===== src/rtl/rf_ctrl_pkg.sv =====
// Shared types and default sizing for the register-file write arbiter.
package rf_ctrl_pkg;

  typedef enum logic {
    CLEAR = 1'b0,
    ARB   = 1'b1
  } rf_state_t;

  localparam int N_DEF = 4;
  localparam int R_DEF = 256;
  localparam int W_DEF = 32;
  localparam int L_DEF = 8;

endpackage


===== src/rtl/rr_arbiter.sv =====
// Combinational round-robin picker: first valid requester after the last
// winner, with wrap-around.
module rr_arbiter #(
  parameter int N  = 4,
  parameter int IW = $clog2(N)
) (
  input  logic [N-1:0]  i_valid,
  input  logic [IW-1:0] i_last_grant,
  output logic [N-1:0]  o_grant,
  output logic [IW-1:0] o_grant_idx,
  output logic          o_any_grant
);

  logic [IW-1:0] w_scan;

  always_comb begin
    o_grant     = '0;
    o_grant_idx = '0;
    o_any_grant = 1'b0;
    w_scan      = '0;
    for (int off = 1; off <= N; off++) begin
      w_scan = IW'((int'(i_last_grant) + off) % N);
      if (!o_any_grant && i_valid[w_scan]) begin
        o_grant[w_scan] = 1'b1;
        o_grant_idx     = w_scan;
        o_any_grant     = 1'b1;
      end
    end
  end

endmodule


===== src/rtl/rf_write_arbiter.sv =====
// Owns the register-file write port: zero sweep after reset or clear, then
// round-robin sharing among N valid/ready requesters.
//
// state | meaning
// ------+--------------------------------------------------------------
// CLEAR | writing zeros to addresses 0..R-1, requesters held off
// ARB   | register file initialised, one granted write per cycle
module rf_write_arbiter
  import rf_ctrl_pkg::*;
#(
  parameter int N = N_DEF,
  parameter int R = R_DEF,
  parameter int W = W_DEF,
  parameter int L = L_DEF
) (
  input  logic           clk,
  input  logic           rst_n_i,
  input  logic           clear_i,
  input  logic [N-1:0]   req_valid_i,
  input  logic [N*L-1:0] req_addr_i,
  input  logic [N*W-1:0] req_data_i,
  output logic [N-1:0]   req_ready_o,
  output logic           init_done_o,
  output logic           wen_o,
  output logic [L-1:0]   wa_o,
  output logic [W-1:0]   wd_o
);

  localparam int IW = $clog2(N);

  rf_state_t     r_state;
  logic [L-1:0]  r_cnt;
  logic [IW-1:0] r_last_grant;
  logic          r_init_done;
  logic          r_wen;
  logic [L-1:0]  r_wa;
  logic [W-1:0]  r_wd;

  logic [N-1:0]  w_grant;
  logic [IW-1:0] w_grant_idx;
  logic          w_any_grant;
  logic          w_xfer;
  logic [L-1:0]  w_sel_addr;
  logic [W-1:0]  w_sel_data;

  rr_arbiter #(
    .N  (N),
    .IW (IW)
  ) u_rr_arbiter (
    .i_valid      (req_valid_i),
    .i_last_grant (r_last_grant),
    .o_grant      (w_grant),
    .o_grant_idx  (w_grant_idx),
    .o_any_grant  (w_any_grant)
  );

  // A pending clear suppresses the grant in the same cycle.
  assign req_ready_o = (r_state == ARB && !clear_i) ? w_grant : '0;
  assign w_xfer      = (r_state == ARB) && !clear_i && w_any_grant;

  always_comb begin
    w_sel_addr = '0;
    w_sel_data = '0;
    for (int k = 0; k < N; k++) begin
      if (w_grant[k]) begin
        w_sel_addr = req_addr_i[k*L +: L];
        w_sel_data = req_data_i[k*W +: W];
      end
    end
  end

  always_ff @(posedge clk) begin
    if (!rst_n_i) begin
      r_state      <= CLEAR;
      r_cnt        <= '0;
      r_last_grant <= IW'(N - 1);
      r_init_done  <= 1'b0;
      r_wen        <= 1'b0;
      r_wa         <= '0;
      r_wd         <= '0;
    end else begin
      case (r_state)
        CLEAR: begin
          r_wen <= 1'b1;
          r_wa  <= r_cnt;
          r_wd  <= '0;
          if (r_cnt == L'(R - 1)) begin
            r_state     <= ARB;
            r_init_done <= 1'b1;
            r_cnt       <= '0;
          end else begin
            r_cnt <= r_cnt + 1'b1;
          end
        end
        ARB: begin
          if (clear_i) begin
            r_state     <= CLEAR;
            r_cnt       <= '0;
            r_init_done <= 1'b0;
            r_wen       <= 1'b0;
          end else if (w_xfer) begin
            r_wen        <= 1'b1;
            r_wa         <= w_sel_addr;
            r_wd         <= w_sel_data;
            r_last_grant <= w_grant_idx;
          end else begin
            r_wen <= 1'b0;
          end
        end
      endcase
    end
  end

  assign init_done_o = r_init_done;
  assign wen_o       = r_wen;
  assign wa_o        = r_wa;
  assign wd_o        = r_wd;

endmodule


===== config.mk =====
export PLATFORM = ihp-sg13g2
export DESIGN_NAME = rf_write_arbiter
export DESIGN_NICKNAME = d
export VERILOG_FILES = /design/src/rtl/rf_ctrl_pkg.sv /design/src/rtl/rr_arbiter.sv /design/src/rtl/rf_write_arbiter.sv
export SDC_FILE = /design/constraint.sdc
export NUM_CORES = 1
export LEC_CHECK = 0
export ABC_AREA = 1
export BUFFER_PORTS_ARGS = -buffer_cell sg13g2_buf_1
export CORE_ASPECT_RATIO = 0.6
export CORE_MARGIN = 17
export CORE_UTILIZATION = 50
export DETAILED_ROUTE_END_ITERATION = 8
export GPL_TIMING_DRIVEN = 0
export PLACE_DENSITY = 0.87
export SETUP_SLACK_MARGIN = 0.5
export SYNTH_ARGS = -nofsm -noshare
export SYNTH_HDL_FRONTEND = slang
export SYNTH_SLANG_ARGS = --single-unit

===== constraint.sdc =====
create_clock -name clk -period 2.05 [get_ports clk]
set_input_delay 0.5125 -clock clk [delete_from_list [all_inputs] [get_ports clk]]
set_output_delay 0.5125 -clock clk [all_outputs]
set_load 0.03 [all_outputs]

==> flow_summary.ini <==
[placed_design]
gp_congestion = 0.6072
port_buffers = 212
dpl.cell_count = 900
place_area_um2 = 9834
pre_cts_slack_ps = -278.8
hpwl_um = 19010

[status]
violations = negative setup slack
outcome = complete, but fails checks

[clock_tree]
clockBufferDepth = 2
cts_tree = built
cts.reportedPaths.clkPinSlew_ps = 40
clkLatencyLatePin_ps = 190
cts_hold_buf = 0
htree_levels = 3
cts_buffers = 9
cts.sinks = 53
root_buffer = buf_8

[synth]
synth-simple-area-share_pct = 31.99
synth_comb_area_leader = simple AND/OR/NAND/NOR gates
synth_seq_cells = 53
postSynthCellCount = 604
seq_area_frac_synth_pct = 34.07
synth_xor_area_share_pct = 0.3809
synth_area_per_cell_um2 = 12.62
synthesis.area_um2 = 7622
ys_warn_count = 1
muxShareOfSynthArea_pct = 0
synth_compound_area_share_pct = 17.71
synth_cell_types = 30

[global_routing]
grt_util_all_layers_pct = 14.16
grt_pass1_wl_um = 40460
grt_overflow_total = 0
grt_max_degree = 9
grt_pass1_vias = 5703
antenna_found_initial = 0

[finish]
layout_commonest_cell = buf_1
final_area_um2 = 11960
area_growth_pct = 56.87
instances_no_fill = 1019
final_cell_mix = buf_1, nand2_1, nand2_2
fin_nets = 1185
final_util_pct = 82.96
antenna_cells = 0
drive_gt1_share_pct = 25.02

[setup_path]
cp.depth = 29
reg2regPathDepth = 30
arrival_ps = 2570
endpoint = r_last_grant[1]
crit_required_ps = 2090
worstSetupPathType = primary input to register
cp_num_buf_inv = 20
crit_family = buffers and inverters
reg2reg_from = r_last_grant[0]
rr_endpoint = r_last_grant[1]
startpoint_type = primary input
cp_max_fo = 3
critPathSlowestCell = buf_4
crit_top_cell = buf_1
crit_start = req_valid_i[2]
rrSetupSlack_ps = -480
cpPeakStageDelay_ps = 110
crit_path_end_kind = register

[worst_hold_path]
hp-class = register to register

[power_and_ir_drop]
p_per_area_nw_per_um2 = 206.5
p_clk_share_pct = 24.6
switchingPower_uw = 507.5
power_frac_comb_pct = 18.5
netSwitchingFraction_pct = 20.56
power.internal_uw = 1961
p_leak_uw = 0.2666
pwr-share-seq_pct = 56.9
ir_drop_mv = 3.445

[routing]
dr.first_iter.drc_count = 596
drcViolationCount = 0
wl_um = 28550
firstDrtPassIters = 5
vias_per_cell = 5.726
antenna_left = 0
wl_per_cell_um = 28.01
vias = 5835

[sta]
period_minus_slack_ps = 2532
timing.final.ws_setup_ps = -481.9
tightest_slew_ps = 237.3
drv_fanout = 0
finalCritPeriodShare_pct = 123.5
rsz0062_at_grt = yes
relSlewSlack_pct = 90.54
hold_violations = 0
setup_viol = 32
fmax_ghz = 0.3950
clock_skew_ps = 4.739
drv_slew = 0
whs_ps = 299.1

[floorplanning]
dieArea_um2 = 25070
taps = 0
initial_core_util_pct = 52.88
rows = 24
die-height_um = 129.6
die_x_um = 193.4
coreArea_um2 = 14410
pin_count = 213

[job]
drv_cap = 0
synth_stat cells, drive strengths merged:
| cell type | number | area share [%] |
|---|---|---|
| nand2b | 1 | 0.12 |
| nand3 | 8 | 0.95 |
| and2 | 3 | 0.36 |
| buf | 36 | 11 |
| a22oi | 11 | 1.6 |
| nor2 | 33 | 3.6 |
| nand2 | 248 | 25 |
| a21o | 1 | 0.17 |
| xnor2 | 1 | 0.19 |
| tiehi | 1 | 0.095 |
| o21ai | 73 | 8.7 |
| inv | 60 | 4.7 |
| xor2 | 1 | 0.19 |
| dlygate4sd2 | 1 | 0.19 |
| dfrbpq | 53 | 34 |
| nor3 | 10 | 1.2 |
| nor2b | 6 | 0.90 |
| a221oi | 2 | 0.38 |
| a21oi | 55 | 6.9 |
metal layers:
metal	part of all wire [%]	up-vias	track usage (%)	wire length [um]
Metal2	44	2661	31.47	12490
Metal4	10	2	2.070	2890
Metal5	0.12	-	0	33
Metal3	46	438	23.94	13130
Metal1	-	2734	-	-
sequential cells by signal, indices dropped and copies added (netlist names):
signal and cells:
wd_o 32, r_cnt 8, wa_o 8, r_last_grant 2
init_done_o 1, r_state 1, wen_o 1
repair_timing:
action                                 4_1_cts  5_1_grt
setup endpoints to repair                   45       47
gates resized for setup                    173       25
setup buffers                               84       23
endpoints found under the hold margin        0        0
pin swaps                                   70       36
worst min path at each step:
stage,depth (start not counted),from,slack (ps),endpoint
floorplan,2,r_cnt[7],280,r_cnt[7]
finish,2,wd_o[3],300,wd_o[3]
detailed placement,2,wd_o[2],290,wd_o[2]
CTS,2,wd_o[2],300,wd_o[2]
global route,2,wd_o[20],310,wd_o[20]
global placement,2,wd_o[21],280,wd_o[21]
worst register-to-register path: cells and delay by family, from the launching register on:
family,cells,stage delay [ps]
buffers and inverters,21,1530
DFF,1,210
AOI/OAI and AO/OA,2,130
and+or+nand+nor,7,480
per-stage QoR:
stage	setup TNS, ps	power, uW
2_1_floorplan	0	1593
4_1_cts	-4.621	2425
5_1_grt	-5469	2541
6_report	-1788	2469
3_5_place_dp	-1355	1719
3_3_place_gp	-138.5	1698
area by class of cell:
type	instances	area, um2
clock inverter	3	16.33
inverter	60	370.1
buffer	37	910.8
timing repair buffer	351	3221
fill	571	2457
multi-input combinational	453	4244
clock buffer	9	212.3
sequential	53	2598
tie	53	384.7
cell families (layout without fill, tap and decap cells):
family | Yosys count | count (layout)
buffers and inverters | 97 | 460
and+or+nand+nor | 309 | 309
DFF | 53 | 53
other | 1 | 53
xor gates and xnor gates | 2 | 2
AOI/OAI and AO/OA | 142 | 142
power groups by stage:
stage               combinational (uW)  sequential (uW)  clock (uW)
finish                             458             1400         607
global route                       487             1400         650
CTS                                414             1400         607
detailed placement                 301             1420           0
global placement                   280             1420           0
floorplan                          172             1420           0
No activity file was read; power rests on OpenSTA's default activity.
